File: src/rtl/sgbus_frame_pkg.sv
`default_nettype none
// ============================================================================
//  Module   : sgbus_frame_pkg
//  Purpose  : SGBUS frame format definitions shared by the RX deframer and
//             the TX framer: header/trailer layouts, sync words, beat limits
//             and the checksum fold.
//  Revision : 1.0  initial release
// ============================================================================
package sgbus_frame_pkg;

    localparam int          PAYLOAD_WIDTH = 128;
    localparam logic [15:0] HDR_SYNC      = 16'hA55A;
    localparam logic [15:0] TLR_SYNC      = 16'h5AA5;
    localparam int          MAX_BEATS     = 256;
    // Wide enough to hold a beat count of MAX_BEATS itself.
    localparam int          REM_WIDTH     = $clog2(MAX_BEATS + 1);

    // Header beat layout, MSB first.
    typedef struct packed {
        logic [15:0] sync;
        logic [7:0]  dest;
        logic [7:0]  rsvd0;
        logic [15:0] len;
        logic [15:0] seq;
        logic [63:0] rsvd1;
    } sgbus_hdr_t;

    // Trailer beat layout, MSB first.
    typedef struct packed {
        logic [15:0] sync;
        logic [47:0] rsvd;
        logic [63:0] csum;
    } sgbus_tlr_t;

    // Deframer states, explicitly encoded.
    typedef enum logic [1:0] {
        ST_HUNT    = 2'd0,
        ST_PAYLOAD = 2'd1,
        ST_TRAILER = 2'd2
    } deframer_state_t;

    // Per-beat contribution to the frame checksum.
    function automatic logic [63:0] sgbus_csum_fold(input logic [PAYLOAD_WIDTH-1:0] beat);
        return beat[127:64] ^ beat[63:0];
    endfunction

endpackage
`default_nettype wire

File: src/rtl/sgbus_rx_deframer_if.sv
`default_nettype none
// ============================================================================
//  Module   : sgbus_rx_deframer_if
//  Purpose  : AXI-Stream style beat channel used on both sides of the
//             deframer (upstream SGBUS stream and downstream payload).
//  Revision : 1.0  initial release
// ============================================================================
interface sgbus_rx_deframer_if;
    import sgbus_frame_pkg::*;

    logic [PAYLOAD_WIDTH-1:0] tdata;
    logic                     tvalid;
    logic                     tready;
    logic                     tlast;
    logic [7:0]               tdest;
    logic                     tuser;

    modport master (
        output tdata, tvalid, tlast, tdest, tuser,
        input  tready
    );

    modport slave (
        input  tdata, tvalid, tlast, tdest, tuser,
        output tready
    );
endinterface
`default_nettype wire

File: src/rtl/sgbus_deframer_outreg.sv
`default_nettype none
// ============================================================================
//  Module   : sgbus_deframer_outreg
//  Purpose  : One-deep output register for the deframer. Non-last beats are
//             presented immediately; the last beat is parked (pend) until
//             the trailer decides its error flag, then released with tlast.
//  Revision : 1.0  initial release
// ============================================================================
module sgbus_deframer_outreg
    import sgbus_frame_pkg::*;
(
    input  wire logic                     clk,
    input  wire logic                     reset_n,
    input  wire logic                     i_load_beat,
    input  wire logic                     i_load_pend,
    input  wire logic                     i_release,
    input  wire logic                     i_err,
    input  wire logic [PAYLOAD_WIDTH-1:0] i_data,
    input  wire logic [7:0]               i_dest,
    sgbus_rx_deframer_if.master           m_axis
);

    logic                     valid_q, valid_d;
    logic                     pend_q,  pend_d;
    logic                     last_q,  last_d;
    logic                     user_q,  user_d;
    logic [PAYLOAD_WIDTH-1:0] data_q,  data_d;
    logic [7:0]               dest_q,  dest_d;

    // Next-state for the output slot: drain on handshake, then apply load/release.
    always_comb begin
        valid_d = valid_q;
        pend_d  = pend_q;
        last_d  = last_q;
        user_d  = user_q;
        data_d  = data_q;
        dest_d  = dest_q;

        if (valid_q && m_axis.tready) begin
            valid_d = 1'b0;
        end

        if (i_load_beat) begin
            valid_d = 1'b1;
            last_d  = 1'b0;
            user_d  = 1'b0;
            data_d  = i_data;
            dest_d  = i_dest;
        end else if (i_load_pend) begin
            // Last beat is held invisible until the trailer verdict is known.
            valid_d = 1'b0;
            pend_d  = 1'b1;
            last_d  = 1'b0;
            user_d  = 1'b0;
            data_d  = i_data;
            dest_d  = i_dest;
        end else if (i_release && pend_q) begin
            valid_d = 1'b1;
            pend_d  = 1'b0;
            last_d  = 1'b1;
            user_d  = i_err;
        end
    end

    // Output slot flops; tdest travels with the beat so it stays stable
    // even when the next header is accepted while this beat is stalled.
    always_ff @(posedge clk or negedge reset_n) begin
        if (!reset_n) begin
            valid_q <= 1'b0;
            pend_q  <= 1'b0;
            last_q  <= 1'b0;
            user_q  <= 1'b0;
            data_q  <= '0;
            dest_q  <= '0;
        end else begin
            valid_q <= valid_d;
            pend_q  <= pend_d;
            last_q  <= last_d;
            user_q  <= user_d;
            data_q  <= data_d;
            dest_q  <= dest_d;
        end
    end

    assign m_axis.tvalid = valid_q;
    assign m_axis.tdata  = data_q;
    assign m_axis.tlast  = last_q;
    assign m_axis.tuser  = user_q;
    assign m_axis.tdest  = dest_q;

endmodule
`default_nettype wire

File: src/rtl/sgbus_rx_deframer.sv
`default_nettype none
// ============================================================================
//  Module   : sgbus_rx_deframer
//  Purpose  : Hunts SGBUS frame headers in the continuous RX payload stream,
//             forwards payload beats as AXI-Stream with tlast/tdest/tuser,
//             verifies the trailer checksum and keeps status counters.
//  Revision : 1.0  initial release
// ============================================================================
module sgbus_rx_deframer
    import sgbus_frame_pkg::*;
#(
    parameter int CNT_WIDTH = 32
)(
    input  wire logic                 clk,
    input  wire logic                 reset_n,
    sgbus_rx_deframer_if.slave        s_axis,
    sgbus_rx_deframer_if.master       m_axis,
    output logic [CNT_WIDTH-1:0]      frame_ok_cnt,
    output logic [CNT_WIDTH-1:0]      frame_err_cnt,
    output logic [CNT_WIDTH-1:0]      sync_err_cnt,
    output logic                      in_frame
);

    deframer_state_t        state_q,       state_d;
    logic [REM_WIDTH-1:0]   remaining_q,   remaining_d;
    logic [63:0]            acc_q,         acc_d;
    logic [7:0]             dest_q,        dest_d;
    logic [15:0]            exp_seq_q,     exp_seq_d;
    logic                   seq_err_q,     seq_err_d;
    logic [CNT_WIDTH-1:0]   frame_ok_q,    frame_ok_d;
    logic [CNT_WIDTH-1:0]   frame_err_q,   frame_err_d;
    logic [CNT_WIDTH-1:0]   sync_err_q,    sync_err_d;

    logic                   w_s_ready;
    logic                   w_accept;
    logic                   w_len_ok;
    logic                   w_load_beat;
    logic                   w_load_pend;
    logic                   w_release;
    logic                   w_tlr_err;
    sgbus_hdr_t             w_hdr;
    sgbus_tlr_t             w_tlr;
    logic                   unused_sideband;

    function automatic logic [CNT_WIDTH-1:0] sat_inc(input logic [CNT_WIDTH-1:0] v);
        return (&v) ? v : v + 1'b1;
    endfunction

    assign w_hdr    = sgbus_hdr_t'(s_axis.tdata);
    assign w_tlr    = sgbus_tlr_t'(s_axis.tdata);
    assign w_accept = s_axis.tvalid && w_s_ready;
    assign w_len_ok = (w_hdr.len >= 16'd1) && (w_hdr.len <= 16'(MAX_BEATS));

    // Upstream has no sideband, and reserved header/trailer fields are don't-care.
    assign unused_sideband = ^{s_axis.tlast, s_axis.tdest, s_axis.tuser,
                               w_hdr.rsvd0, w_hdr.rsvd1, w_tlr.rsvd};

    // Only payload beats need a free output slot; HUNT and TRAILER always consume.
    always_comb begin
        w_s_ready = 1'b1;
        if (state_q == ST_PAYLOAD) begin
            w_s_ready = !m_axis.tvalid || m_axis.tready;
        end
    end

    assign s_axis.tready = w_s_ready;

    // Frame state machine, checksum accumulation and counter updates.
    always_comb begin
        state_d     = state_q;
        remaining_d = remaining_q;
        acc_d       = acc_q;
        dest_d      = dest_q;
        exp_seq_d   = exp_seq_q;
        seq_err_d   = seq_err_q;
        frame_ok_d  = frame_ok_q;
        frame_err_d = frame_err_q;
        sync_err_d  = sync_err_q;
        w_load_beat = 1'b0;
        w_load_pend = 1'b0;
        w_release   = 1'b0;
        w_tlr_err   = 1'b0;

        case (state_q)
            ST_HUNT: begin
                if (w_accept && (w_hdr.sync == HDR_SYNC)) begin
                    if (w_len_ok) begin
                        dest_d      = w_hdr.dest;
                        remaining_d = w_hdr.len[REM_WIDTH-1:0];
                        acc_d       = '0;
                        seq_err_d   = (w_hdr.seq != exp_seq_q);
                        // Resync to the received number whether or not it matched.
                        exp_seq_d   = w_hdr.seq + 16'd1;
                        state_d     = ST_PAYLOAD;
                    end else begin
                        sync_err_d  = sat_inc(sync_err_q);
                    end
                end
            end

            ST_PAYLOAD: begin
                if (w_accept) begin
                    acc_d       = acc_q ^ sgbus_csum_fold(s_axis.tdata);
                    remaining_d = remaining_q - 1'b1;
                    if (remaining_q == REM_WIDTH'(1)) begin
                        w_load_pend = 1'b1;
                        state_d     = ST_TRAILER;
                    end else begin
                        w_load_beat = 1'b1;
                    end
                end
            end

            ST_TRAILER: begin
                if (w_accept) begin
                    w_tlr_err = (w_tlr.sync != TLR_SYNC) || (w_tlr.csum != acc_q) || seq_err_q;
                    w_release = 1'b1;
                    if (w_tlr_err) begin
                        frame_err_d = sat_inc(frame_err_q);
                    end else begin
                        frame_ok_d  = sat_inc(frame_ok_q);
                    end
                    if (w_tlr.sync != TLR_SYNC) begin
                        sync_err_d  = sat_inc(sync_err_q);
                    end
                    state_d = ST_HUNT;
                end
            end

            default: begin
                state_d = ST_HUNT;
            end
        endcase
    end

    // Control and status flops; a reset abandons any partial frame.
    always_ff @(posedge clk or negedge reset_n) begin
        if (!reset_n) begin
            state_q     <= ST_HUNT;
            remaining_q <= '0;
            acc_q       <= '0;
            dest_q      <= '0;
            exp_seq_q   <= '0;
            seq_err_q   <= 1'b0;
            frame_ok_q  <= '0;
            frame_err_q <= '0;
            sync_err_q  <= '0;
        end else begin
            state_q     <= state_d;
            remaining_q <= remaining_d;
            acc_q       <= acc_d;
            dest_q      <= dest_d;
            exp_seq_q   <= exp_seq_d;
            seq_err_q   <= seq_err_d;
            frame_ok_q  <= frame_ok_d;
            frame_err_q <= frame_err_d;
            sync_err_q  <= sync_err_d;
        end
    end

    sgbus_deframer_outreg u_outreg (
        .clk         (clk),
        .reset_n     (reset_n),
        .i_load_beat (w_load_beat),
        .i_load_pend (w_load_pend),
        .i_release   (w_release),
        .i_err       (w_tlr_err),
        .i_data      (s_axis.tdata),
        .i_dest      (dest_q),
        .m_axis      (m_axis)
    );

    assign frame_ok_cnt  = frame_ok_q;
    assign frame_err_cnt = frame_err_q;
    assign sync_err_cnt  = sync_err_q;
    assign in_frame      = (state_q != ST_HUNT);

endmodule
`default_nettype wire

File: src/flat_wrapper.sv
// flat-port wrapper written by rule: the top's interface ports become plain ports
module sgbus_rx_deframer_flat import sgbus_frame_pkg::*;
#(
    parameter int CNT_WIDTH = 32
)
  (clk, reset_n, frame_ok_cnt, frame_err_cnt, sync_err_cnt, in_frame, s_axis_tdata, s_axis_tvalid, s_axis_tlast, s_axis_tdest, s_axis_tuser, s_axis_tready, m_axis_tdata, m_axis_tvalid, m_axis_tlast, m_axis_tdest, m_axis_tuser, m_axis_tready);
  sgbus_rx_deframer_if s_axis_i ();
  sgbus_rx_deframer_if m_axis_i ();
  input  wire logic clk;
  input  wire logic reset_n;
  output logic [CNT_WIDTH-1:0] frame_ok_cnt;
  output logic [CNT_WIDTH-1:0] frame_err_cnt;
  output logic [CNT_WIDTH-1:0] sync_err_cnt;
  output logic in_frame;
  input wire logic [$bits(s_axis_i.tdata)-1:0] s_axis_tdata;
  input wire logic [$bits(s_axis_i.tvalid)-1:0] s_axis_tvalid;
  input wire logic [$bits(s_axis_i.tlast)-1:0] s_axis_tlast;
  input wire logic [$bits(s_axis_i.tdest)-1:0] s_axis_tdest;
  input wire logic [$bits(s_axis_i.tuser)-1:0] s_axis_tuser;
  output wire logic [$bits(s_axis_i.tready)-1:0] s_axis_tready;
  output wire logic [$bits(m_axis_i.tdata)-1:0] m_axis_tdata;
  output wire logic [$bits(m_axis_i.tvalid)-1:0] m_axis_tvalid;
  output wire logic [$bits(m_axis_i.tlast)-1:0] m_axis_tlast;
  output wire logic [$bits(m_axis_i.tdest)-1:0] m_axis_tdest;
  output wire logic [$bits(m_axis_i.tuser)-1:0] m_axis_tuser;
  input wire logic [$bits(m_axis_i.tready)-1:0] m_axis_tready;
  assign s_axis_i.tdata = s_axis_tdata;
  assign s_axis_i.tvalid = s_axis_tvalid;
  assign s_axis_i.tlast = s_axis_tlast;
  assign s_axis_i.tdest = s_axis_tdest;
  assign s_axis_i.tuser = s_axis_tuser;
  assign s_axis_tready = s_axis_i.tready;
  assign m_axis_tdata = m_axis_i.tdata;
  assign m_axis_tvalid = m_axis_i.tvalid;
  assign m_axis_tlast = m_axis_i.tlast;
  assign m_axis_tdest = m_axis_i.tdest;
  assign m_axis_tuser = m_axis_i.tuser;
  assign m_axis_i.tready = m_axis_tready;
  sgbus_rx_deframer #(.CNT_WIDTH(CNT_WIDTH)) u_core (.clk(clk), .reset_n(reset_n), .s_axis(s_axis_i), .m_axis(m_axis_i), .frame_ok_cnt(frame_ok_cnt), .frame_err_cnt(frame_err_cnt), .sync_err_cnt(sync_err_cnt), .in_frame(in_frame));
endmodule
File: config.mk
export PLATFORM = asap7
export DESIGN_NAME = sgbus_rx_deframer_flat
export DESIGN_NICKNAME = d
export VERILOG_FILES = /design/src/rtl/sgbus_frame_pkg.sv /design/src/rtl/sgbus_rx_deframer_if.sv /design/src/rtl/sgbus_deframer_outreg.sv /design/src/rtl/sgbus_rx_deframer.sv /design/src/flat_wrapper.sv
export SDC_FILE = /design/constraint.sdc
export NUM_CORES = 1
export LEC_CHECK = 0
export ABC_CLOCK_PERIOD_IN_PS = 355
export BUFFER_PORTS_ARGS = -buffer_cell BUFx2_ASAP7_75t_R
export CORE_MARGIN = 1
export CORE_UTILIZATION = 52
export CORNER = TC
export CTS_BUF_LIST = BUFx16f_ASAP7_75t_R
export DETAILED_ROUTE_END_ITERATION = 8
export PLACE_DENSITY = 0.76
export SYNTH_ARGS = -nofsm -noshare
export SYNTH_HDL_FRONTEND = slang
export SYNTH_SLANG_ARGS = --single-unit
File: constraint.sdc
# times in ps, capacitances in fF
create_clock -name clk -period 355 [get_ports clk]
set_input_delay 17.75 -clock clk [delete_from_list [all_inputs] [get_ports clk]]
set_output_delay 17.75 -clock clk [all_outputs]
set_load 2 [all_outputs]
==> impl_metrics.py, run 1 <==
metrics = {
    "sta": {
        "hold_viol": 0,
        "rsz0062_at_grt": "yes",
        "setup_slack_ps": -40.2,
        "setup_violations": 102,
        "fin_worst_skew_ps": 9.29,
        "relSlewSlack_pct": 10.5,
        "fin_crit_ps": 395,
        "clock.fmax_mhz": 2530,
        "slew_violations": 0,
        "fin_crit_sh_pct": 111,
        "holdWs_ps": 2.83,
        "tightest_slew_ps": 287,
    },
    "clock_network": {
        "clock_latency_ps": 76,
        "clk_path_buf_depth": 3,
        "htree_levels": 1,
        "cts.sinks": 336,
        "cts_root_buffer": "BUFx16f",
        "clk_pin_slew_ps": 16,
        "cts_tree": "built",
        "numCtsBuffers": 20,
    },
    "logic_synthesis": {
        "ys_top_cells_by_count": "DFFASRHQNx1, INVx1, AO21x1",
        "synth_top_cell_by_area": "DFFASRHQNx1",
        "synth_most_common_cell": "DFFASRHQNx1",
        "async_flop_share_pct": 100,
        "synth_ff_type": "DFFASRHQNx1",
        "synth_warnings": 1,
        "synthTopCellsByArea": "DFFASRHQNx1, XOR2x2, AO21x1, AND2x2, INVx1",
        "seq_area_frac_synth_pct": 46.5,
        "avgSynthCellArea_um2": 0.145,
        "syn_area_um2": 274,
        "ys_ff_latch": 336,
        "synth_cell_type_count": 34,
        "synthCells": 1885,
        "synth_top_area_share_pct": 46.5,
    },
    "floorplanning": {
        "core-area_um2": 519,
        "die_x_um": 24.9,
        "pin_count": 379,
        "initial_core_util_pct": 52.7,
        "rows": 84,
        "dieArea_um2": 622,
        "die_h_um": 24.9,
    },
    "status": {
        "run_status": "finished, violations left",
        "violations": "negative setup slack",
    },
    "worst_setup_path": {
        "startpoint_type": "flop",
        "rr_endpoint": "u_core.u_outreg.m_axis.tdata[38]",
        "r2r_cells": 6,
        "arrival_ps": 449,
        "critPathSlowestCell": "DFFASRHQNx1",
        "r2r-start": "u_core.u_outreg.m_axis.tvalid",
        "crit_type": "flop to flop",
        "crit_required_ps": 409,
        "end_kind": "flop",
        "crit_fanout": 91,
        "slowest_delay_ps": 65,
        "crit_chain": "OR2x2 > OR3x1 > AND2x2 > NAND2x1 > BUFx24 > AO21x1",
        "reg2reg_slack_ps": -40,
    },
    "layout": {
        "final_util_pct": 68.5,
        "nets": 3036,
        "design_area_um2": 355,
        "drive_gt1_share_pct": 41.1,
        "nFillCells": 2529,
        "syn_to_final_growth_pct": 29.8,
        "diodes": 0,
    },
    "drt": {
        "wl_m4_um": 963,
        "drc": 0,
        "wl_per_cell_um": 2.30,
        "drt_first_pass_iters": 4,
        "wl_m2_mm": 2.24,
        "routed_via_density": 7.13,
        "vias": 21900,
        "route.m3.wl_mm": 3.55,
        "drtAntennaViolNets": 0,
        "drt_iter0_drc": 355,
        "wl_mm": 7.06,
    },
    "placed_design": {
        "postPlaceCellArea_um2": 332,
        "portBuffers": 368,
        "gp_congestion": 0.571,
        "hpwl_mm": 5.16,
    },
    "power": {
        "irDropWorstVdd_mv": 4.38,
        "leakagePower_nw": 288,
        "power_density_nw_per_um2": 8660,
    },
    "global_route": {
        "grt_max_degree": 92,
        "grt_pass1_vias": 20600,
        "grt-ovfl-total": 0,
        "grt_pass1_wl_mm": 10.8,
        "track_usage_pct": 13.4,
    },
    "worst_hold_path": {
        "min-delay-path-class": "input port to async pin",
    },
    "run": {
        "cap_violations": 0,
    },
}
==> layout by cell type (no fill, tap or decap), drive strengths merged, types with 66 or more instances in the layout <==
| cell | Yosys | routed |
|---|---|---|
| INV | 279 | 292 |
| AND2 | 144 | 144 |
| BUF | 87 | 760 |
| OAI21 | 66 | 66 |
| XNOR2 | 84 | 84 |
| TIEHI | 1 | 336 |
| AO21 | 206 | 206 |
| NAND2 | 106 | 106 |
| DFFASRHQN | 336 | 336 |
| OR3 | 85 | 85 |
| XOR2 | 138 | 138 |
| AND4 | 73 | 73 |
==> layout make-up <==
| class | instances | area [um2] | area share (%) |
|---|---|---|---|
| Clock buffer | 21 | 6.74 | 1.89 |
| Inverter | 279 | 12.2 | 3.44 |
| Tie cell | 336 | 14.7 | 4.13 |
| Tap cell | 168 | 4.90 | 1.38 |
| Sequential cell | 336 | 127 | 35.8 |
| Timing Repair Buffer | 739 | 59.3 | 16.7 |
| Multi-Input combinational cell | 1182 | 130 | 36.4 |
| Clock inverter | 13 | 0.744 | 0.209 |
==> state kept, by name, summed over array words and instances, names as in the netlist <==
| name | cells |
|---|---|
| u_core.state_q | 2 |
| u_core.acc_q | 64 |
| u_core.dest_q | 8 |
| u_core.u_outreg.m_axis.tdest | 8 |
| u_core.sync_err_cnt | 32 |
| u_core.u_outreg.m_axis.tuser | 1 |
| u_core.exp_seq_q | 16 |
| u_core.seq_err_q | 1 |
| u_core.remaining_q | 9 |
| u_core.frame_ok_cnt | 32 |
| u_core.u_outreg.m_axis.tlast | 1 |
| u_core.u_outreg.m_axis.tvalid | 1 |
| u_core.u_outreg.m_axis.tdata | 128 |
| u_core.frame_err_cnt | 32 |
| u_core.u_outreg.pend_q | 1 |
==> per-stage QoR <==
step           total power, mW  std cells  setup TNS (ps)  setup WS [ps]
6_report                  3.08       3074           -1914          -40.2
5_1_grt                   3.16       3074            -808          -31.8
4_1_cts                   3.07       3066            -336          -20.9
3_5_place_dp              2.23       2851            -195          -14.5
3_3_place_gp              2.21       2851            -114          -12.5
2_1_floorplan             1.90       2220            -365          -18.3
==> critical path, delay by kind of cell, from the launching register on <==
family	cells	cell delay (ps)
buf+inv	1	41
flops	1	65
simple gates	4	132
compound gates	1	45
==> routing by layer <==
| layer | global-route usage (%) | vias to the layer above | share of wire (%) |
|---|---|---|---|
| M6 | 0.0607 | 2 | 0 |
| M1 | - | 7813 | - |
| M2 | 29.8 | 12000 | 32 |
| M7 | 0.108 | - | 0.085 |
| M5 | 3.40 | 2 | 4.2 |
| M4 | 3.85 | 279 | 14 |
| M3 | 28.5 | 1808 | 50 |
==> cells by family (layout without fill, tap and decap cells) <==
logic type,Yosys count,in the layout,synth area share [%]
other,1,336,0.0160
buffers and inverters,366,1052,6.87
AOI/OAI and AO/OA,363,363,13.2
DFF,336,336,46.5
xor gates and xnor gates,222,222,13.1
and+or+nand+nor,597,597,20.3
==> worst max path at each step <==
stage	start	endpoint	slack (ps)	cells past startpoint
after floorplan	u_core.sync_err_cnt[3]	u_core.sync_err_cnt[3]	-18	8
after global placement	u_core.acc_q[60]	u_core.frame_ok_cnt[30]	-12	8
after detailed placement	u_core.acc_q[8]	u_core.frame_ok_cnt[30]	-14	8
after CTS	u_core.acc_q[8]	u_core.frame_ok_cnt[30]	-21	8
after global routing	u_core.acc_q[7]	u_core.frame_ok_cnt[14]	-32	8
final	u_core.u_outreg.m_axis.tvalid	u_core.u_outreg.m_axis.tdata[38]	-40	6
==> what timing repair did <==
item | CTS | global route
pin swaps | 23 | 40
endpoints found under the hold margin | 288 | 1
gates cloned | 2 | 2
setup endpoints to repair | 38 | 136
hold buffers | 162 | 1
setup buffers | 17 | 5
==> power by group <==
group          switching [mW]  internal, mW
combinational           0.494         0.546
clock                   0.399         0.417
sequential             0.0924          1.13
total                   0.986          2.09
No activity file was read; power rests on OpenSTA's default activity.
==> run 2: changes to the inputs <==
ABC_CLOCK_PERIOD_IN_PS = 380   (was 355)
CORE_UTILIZATION = 57   (was 52)
PLACE_DENSITY = 0.79   (was 0.76)
clock period = 380 ps   (was 355 ps; I/O delays follow)
==> run 2 against run 1 <==
- the flow still finishes with violations (negative setup slack)
- sequential cell count unchanged
- worst setup slack improved by 38 ps
- sequential power decreased by 5%
- combinational power decreased by 16%
- clock skew decreased by 0.86 ps
- core utilization increased by 4.1 points
- maximum frequency increased by 3.4%
- count of clock-buffer cells in the layout unchanged
- total power decreased by 9.2%
- critical path type unchanged
- worst hold slack improved by 0.25 ps
- critical path depth increased by 2
- clock power decreased by 6.1%
==> impl_metrics.py, run 2 (synthesis gave the netlist of run 1 again) <==
metrics = {
    "layout": {
        "final_util_pct": 72.5,
        "nFillCells": 2247,
        "diodes": 0,
        "syn_to_final_growth_pct": 25.2,
        "design_area_um2": 343,
        "final_cell_mix": "BUFx2, DFFASRHQNx1, TIEHIx1",
        "nets": 2925,
        "drive_gt1_share_pct": 37.9,
        "final_common_cell": "BUFx2",
        "largest_register_ffs": 128,
    },
    "worst_setup_path": {
        "end_kind": "flop",
        "slowest_delay_ps": 64,
        "arrival_ps": 438,
        "cp_top_family": "simple AND/OR/NAND/NOR gates",
        "r2r_cells": 8,
        "crit_type": "flop to flop",
        "critPathSlowestCell": "DFFASRHQNx1",
        "crit_required_ps": 436,
        "crit_chain": "XOR2x2 > AND4x1 > AND5x1 > AND5x1 > AND4x2 > BUFx6f > AND4x1 > XNOR2x2",
        "r2r-start": "u_core.acc_q[36]",
        "reg2reg_slack_ps": -2,
        "rr_endpoint": "u_core.frame_ok_cnt[30]",
        "critPathBufInv": 1,
        "startpoint_type": "flop",
        "crit_fanout": 17,
    },
    "power": {
        "switching_share_pct": 32.4,
        "irDropWorstVdd_mv": 5.66,
        "power_density_nw_per_um2": 8160,
        "internal_power_mw": 1.89,
        "switchingPower_mw": 0.906,
        "p_comb_share_pct": 31.1,
        "p_seq_share_pct": 41.5,
        "leakagePower_nw": 267,
        "p_clk_share_pct": 27.4,
    },
    "clock_network": {
        "clk_pin_slew_ps": 18,
        "htree_levels": 1,
        "numCtsBuffers": 20,
        "cts.sinks": 336,
        "clock_latency_ps": 77,
        "cts_root_buffer": "BUFx16f",
        "clk_path_buf_depth": 3,
        "cts_tree": "built",
    },
    "floorplanning": {
        "dieArea_um2": 572,
        "pin_count": 379,
        "die_h_um": 23.9,
        "initial_core_util_pct": 58.0,
        "rows": 80,
        "die_x_um": 23.9,
        "core-area_um2": 472,
    },
    "status": {
        "run_status": "finished, violations left",
        "violations": "negative setup slack",
    },
    "sta": {
        "setup_violations": 1,
        "fin_crit_sh_pct": 101,
        "tightest_slew_ps": 258,
        "tns_ps": -2.16,
        "relSlewSlack_pct": 19.5,
        "fin_crit_ps": 382,
        "rsz0062_at_grt": "yes",
        "slew_violations": 0,
        "setup_slack_ps": -2.16,
        "clock.fmax_mhz": 2620,
        "fin_worst_skew_ps": 8.43,
        "hold_viol": 0,
    },
    "drt": {
        "drc": 0,
        "drt_first_pass_iters": 4,
        "drt_iter0_drc": 614,
        "vias": 21400,
        "wl_mm": 6.84,
        "drtAntennaViolNets": 0,
        "wl_per_cell_um": 2.32,
        "routed_via_density": 7.26,
    },
    "worst_hold_path": {
        "min_from": "s_axis_tdata[37]",
        "whs_path_depth": 4,
        "min-delay-path-class": "input port to flop",
        "whs_endpoint": "u_core.u_outreg.m_axis.tdata[37]",
    },
    "global_route": {
        "track_usage_pct": 14.1,
        "grt_pass1_wl_mm": 10.5,
        "grt_max_degree": 113,
        "grt-ovfl-total": 0,
        "grt_pass1_vias": 19700,
    },
    "placed_design": {
        "postPlaceCellArea_um2": 322,
        "place_ws_ps": 0.461,
        "gp_congestion": 0.597,
        "portBuffers": 368,
        "hpwl_mm": 4.93,
    },
    "run": {
        "cap_violations": 0,
    },
}
run 2: cell types whose count changed in the layout (fill, tap and decap cells not counted), moves of 4 or more:
cell	delta
BUFx3	-96
BUFx6f	-15
AND3x1	+7
AND5x1	+6
AND5x2	-6
INVx2	-5
AND3x2	-4
run 2: cell type report:
class / instances / area [um2] / area share (%)
Clock buffer: 21 / 6.74 / 1.97
Inverter: 279 / 12.2 / 3.57
Multi-Input combinational cell: 1182 / 128 / 37.2
Tap cell: 160 / 4.67 / 1.36
Sequential cell: 336 / 127 / 37.2
Clock inverter: 10 / 0.904 / 0.264
Timing Repair Buffer: 628 / 48.5 / 14.1
Tie cell: 336 / 14.7 / 4.29
run 2: what timing repair did:
| item | CTS | global route |
|---|---|---|
| endpoints found under the setup margin | 3 | 15 |
| hold buffers | 162 | 2 |
| pin swaps | 0 | 2 |
| setup buffers | 2 | 8 |
| hold endpoints to repair | 295 | 2 |
run 2: worst max path at each step:
| stage | startpoint | endpoint | slack (ps) | cells after the start |
|---|---|---|---|---|
| final | u_core.acc_q[36] | u_core.frame_ok_cnt[30] | -2 | 8 |
| after global routing | u_core.acc_q[36] | u_core.frame_ok_cnt[30] | -7 | 8 |
| after CTS | u_core.acc_q[36] | u_core.frame_ok_cnt[30] | 0.5 | 8 |
| after detailed placement | u_core.acc_q[36] | u_core.frame_ok_cnt[25] | 0.5 | 8 |
| after global placement | u_core.acc_q[36] | u_core.frame_ok_cnt[25] | 2 | 8 |
| after floorplan | u_core.acc_q[5] | u_core.frame_ok_cnt[6] | 4 | 8 |
run 2: power by group through the flow:
stage,combinational (mW),sequential (mW),clock (mW)
3_3_place_gp,0.818,1.17,0
4_1_cts,0.863,1.16,0.769
2_1_floorplan,0.596,1.17,0
5_1_grt,0.905,1.17,0.797
6_report,0.870,1.16,0.766
3_5_place_dp,0.827,1.18,0
run 2: worst reg2reg max path: cells and delay by family (launching register included):
| family | cells | stage delay (ps) |
|---|---|---|
| xor gates and xnor gates | 2 | 70 |
| buffers and inverters | 1 | 27 |
| DFF | 1 | 64 |
| and+or+nand+nor | 5 | 202 |
run 2: per-layer routing:
layer	vias to the layer above	track usage, %	wire [um]	part of all wire, %
M1	7587	-	-	-
M5	0	2.80	250	3.7
M4	223	3.77	1070	16
M3	1858	28.6	3310	48
M7	-	0	0	0
M6	0	0	0	0
M2	11800	34.3	2210	32
run 2: per-stage QoR:
step	total power, mW	cells	hold slack [ps]
detailed placement	2.01	2747	39.3
finish	2.80	2952	3.08
floorplan	1.77	2220	-2.16
global route	2.87	2952	1.32
global placement	1.99	2747	38.0
CTS	2.79	2942	0.144
==> run 3: changes to the inputs <==
CORE_MARGIN = 2   (was 1)
==> run 3 against run 2 <==
- critical path depth unchanged
- first-iteration DRC count down 16%
- die area rose by 17%
- the run still ends with negative setup slack unresolved
- worst hold slack got worse by 0.62 ps
- final cell count is 0.51% higher
- worst setup slack lost 3.0 ps
- total power up 0.28%
- largest power group unchanged
- via count grew 0.84%
- clock skew increased by 1.6 ps
- clock power is 0.5% lower
- global-route usage shrank 1.6 points
==> impl_metrics.py, run 3 (synthesis gave the netlist of run 1 again) <==
metrics = {
    "worst_setup_path": {
        "r2r_cells": 8,
        "arrival_ps": 436,
        "end_kind": "flop",
        "r2r-start": "u_core.acc_q[62]",
        "crit_top_cell": "AND4x1",
        "crit_chain": "XOR2x2 > AND4x1 > AND5x1 > AND4x1 > AND4x2 > BUFx6f > AND4x1 > XNOR2x2",
        "crit_type": "flop to flop",
        "crit_fanout": 10,
        "startpoint_type": "flop",
        "reg2reg_slack_ps": -5,
        "slowest_delay_ps": 70,
        "crit_required_ps": 431,
        "rr_endpoint": "u_core.frame_ok_cnt[30]",
        "critPathSlowestCell": "DFFASRHQNx1",
    },
    "clock_network": {
        "clk_pin_slew_ps": 19,
        "clock_latency_ps": 77,
        "cts.sinks": 336,
        "htree_levels": 1,
        "clk_path_buf_depth": 3,
        "numCtsBuffers": 20,
        "cts_tree": "built",
        "cts_root_buffer": "BUFx16f",
    },
    "power": {
        "power_density_nw_per_um2": 8140,
        "leakagePower_nw": 270,
        "irDropWorstVdd_mv": 6.07,
    },
    "drt": {
        "routed_via_density": 7.29,
        "vias": 21600,
        "wl_mm": 7.28,
        "wl_per_cell_um": 2.45,
        "drt_iter0_drc": 514,
        "drc": 0,
        "drtAntennaViolNets": 0,
        "drt_first_pass_iters": 5,
    },
    "worst_hold_path": {
        "whs_path_depth": 4,
        "whs_endpoint": "u_core.u_outreg.m_axis.tdata[93]",
        "min_from": "s_axis_tdata[93]",
        "min-delay-path-class": "input port to flop",
    },
    "placed_design": {
        "portBuffers": 368,
        "place_ws_ps": -0.138,
        "postPlaceCellArea_um2": 323,
        "gp_congestion": 0.583,
        "hpwl_mm": 5.32,
    },
    "global_route": {
        "grt_pass1_vias": 19700,
        "grt_max_degree": 99,
        "grt_pass1_wl_mm": 11.0,
        "track_usage_pct": 12.5,
        "grt-ovfl-total": 0,
    },
    "floorplanning": {
        "initial_core_util_pct": 58.1,
        "die_h_um": 25.9,
        "core-area_um2": 471,
        "dieArea_um2": 672,
        "pin_count": 379,
        "die_x_um": 25.9,
        "rows": 80,
    },
    "sta": {
        "setup_violations": 7,
        "clock.fmax_mhz": 2600,
        "slew_violations": 0,
        "hold_viol": 0,
        "setup_slack_ps": -5.13,
        "relSlewSlack_pct": 20.9,
        "fin_worst_skew_ps": 9.99,
        "tightest_slew_ps": 253,
        "fin_crit_ps": 385,
        "fin_crit_sh_pct": 101,
        "tns_ps": -8.33,
        "holdWs_ps": 2.46,
        "rsz0062_at_grt": "yes",
    },
    "layout": {
        "nets": 2936,
        "syn_to_final_growth_pct": 25.7,
        "final_util_pct": 73.1,
        "final_cell_mix": "BUFx2, DFFASRHQNx1, TIEHIx1",
        "drive_gt1_share_pct": 38.2,
        "diodes": 0,
        "multi_input_comb_area_um2": 128,
        "seq_area_um2": 127,
        "design_area_um2": 344,
        "largest_register_ffs": 128,
        "nFillCells": 2291,
        "final_common_cell": "BUFx2",
    },
    "status": {
        "violations": "negative setup slack",
        "run_status": "finished, violations left",
    },
    "run": {
        "cap_violations": 0,
    },
}
==> run 3: changes by cell type in the layout (fill, tap and decap cells not counted), sizes merged <==
cell / delta
INV: +5
BUF: +11
CKINVDC: -1
==> run 3: cell type report <==
cell class                      instances  share of cell area [%]
Sequential cell                       336                    37.0
Clock inverter                         14                   0.224
Inverter                              279                    3.55
Clock buffer                           21                    1.96
Multi-Input combinational cell       1182                    37.1
Timing Repair Buffer                  639                    14.5
Tap cell                              160                    1.36
Tie cell                              336                    4.27
==> run 3: what timing repair did <==
item                       in CTS  in global routing
gates cloned                    0                  0
setup endpoints to repair      12                 24
pin swaps                       1                  4
hold buffers                  162                  0
setup buffers                   2                 12
hold endpoints to repair      297                  0
==> run 3: worst max-delay path by stage <==
stage,from,endpoint,slack [ps],depth (start not counted)
after CTS,u_core.acc_q[36],u_core.frame_ok_cnt[30],-5,8
after detailed placement,u_core.acc_q[36],u_core.frame_ok_cnt[6],-0.1,8
after global routing,u_core.acc_q[53],u_core.frame_ok_cnt[30],-9,8
final,u_core.acc_q[62],u_core.frame_ok_cnt[30],-5,8
after global placement,u_core.acc_q[60],u_core.frame_ok_cnt[25],4,8
after floorplan,u_core.acc_q[5],u_core.frame_ok_cnt[6],4,8
==> run 3: worst max-delay path: cells and delay by family, from the launching register on <==
family / cells / cell delay (ps)
and+or+nand+nor: 5 / 195
DFF: 1 / 70
xor gates and xnor gates: 2 / 68
buffers and inverters: 1 / 27
==> run 3: through the flow <==
stage	total power, mW	cells
floorplan	1.77	2220
global placement	2.00	2756
detailed placement	2.02	2756
CTS	2.80	2955
global route	2.88	2967
finish	2.80	2967
==> run 3: power breakdown <==
part           internal, mW  leakage, nW  switching (mW)
Sequential             1.06         61.1           0.102
Combinational         0.452          197           0.432
Clock                 0.390         11.4           0.372
==> run 3: layer usage <==
metal / GRT usage (%) / wire length [um]
M7: 0 / 0
M6: 0 / 0
M5: 3.36 / 336
M4: 4.56 / 1130
M3: 25.2 / 3510
M2: 28.2 / 2300
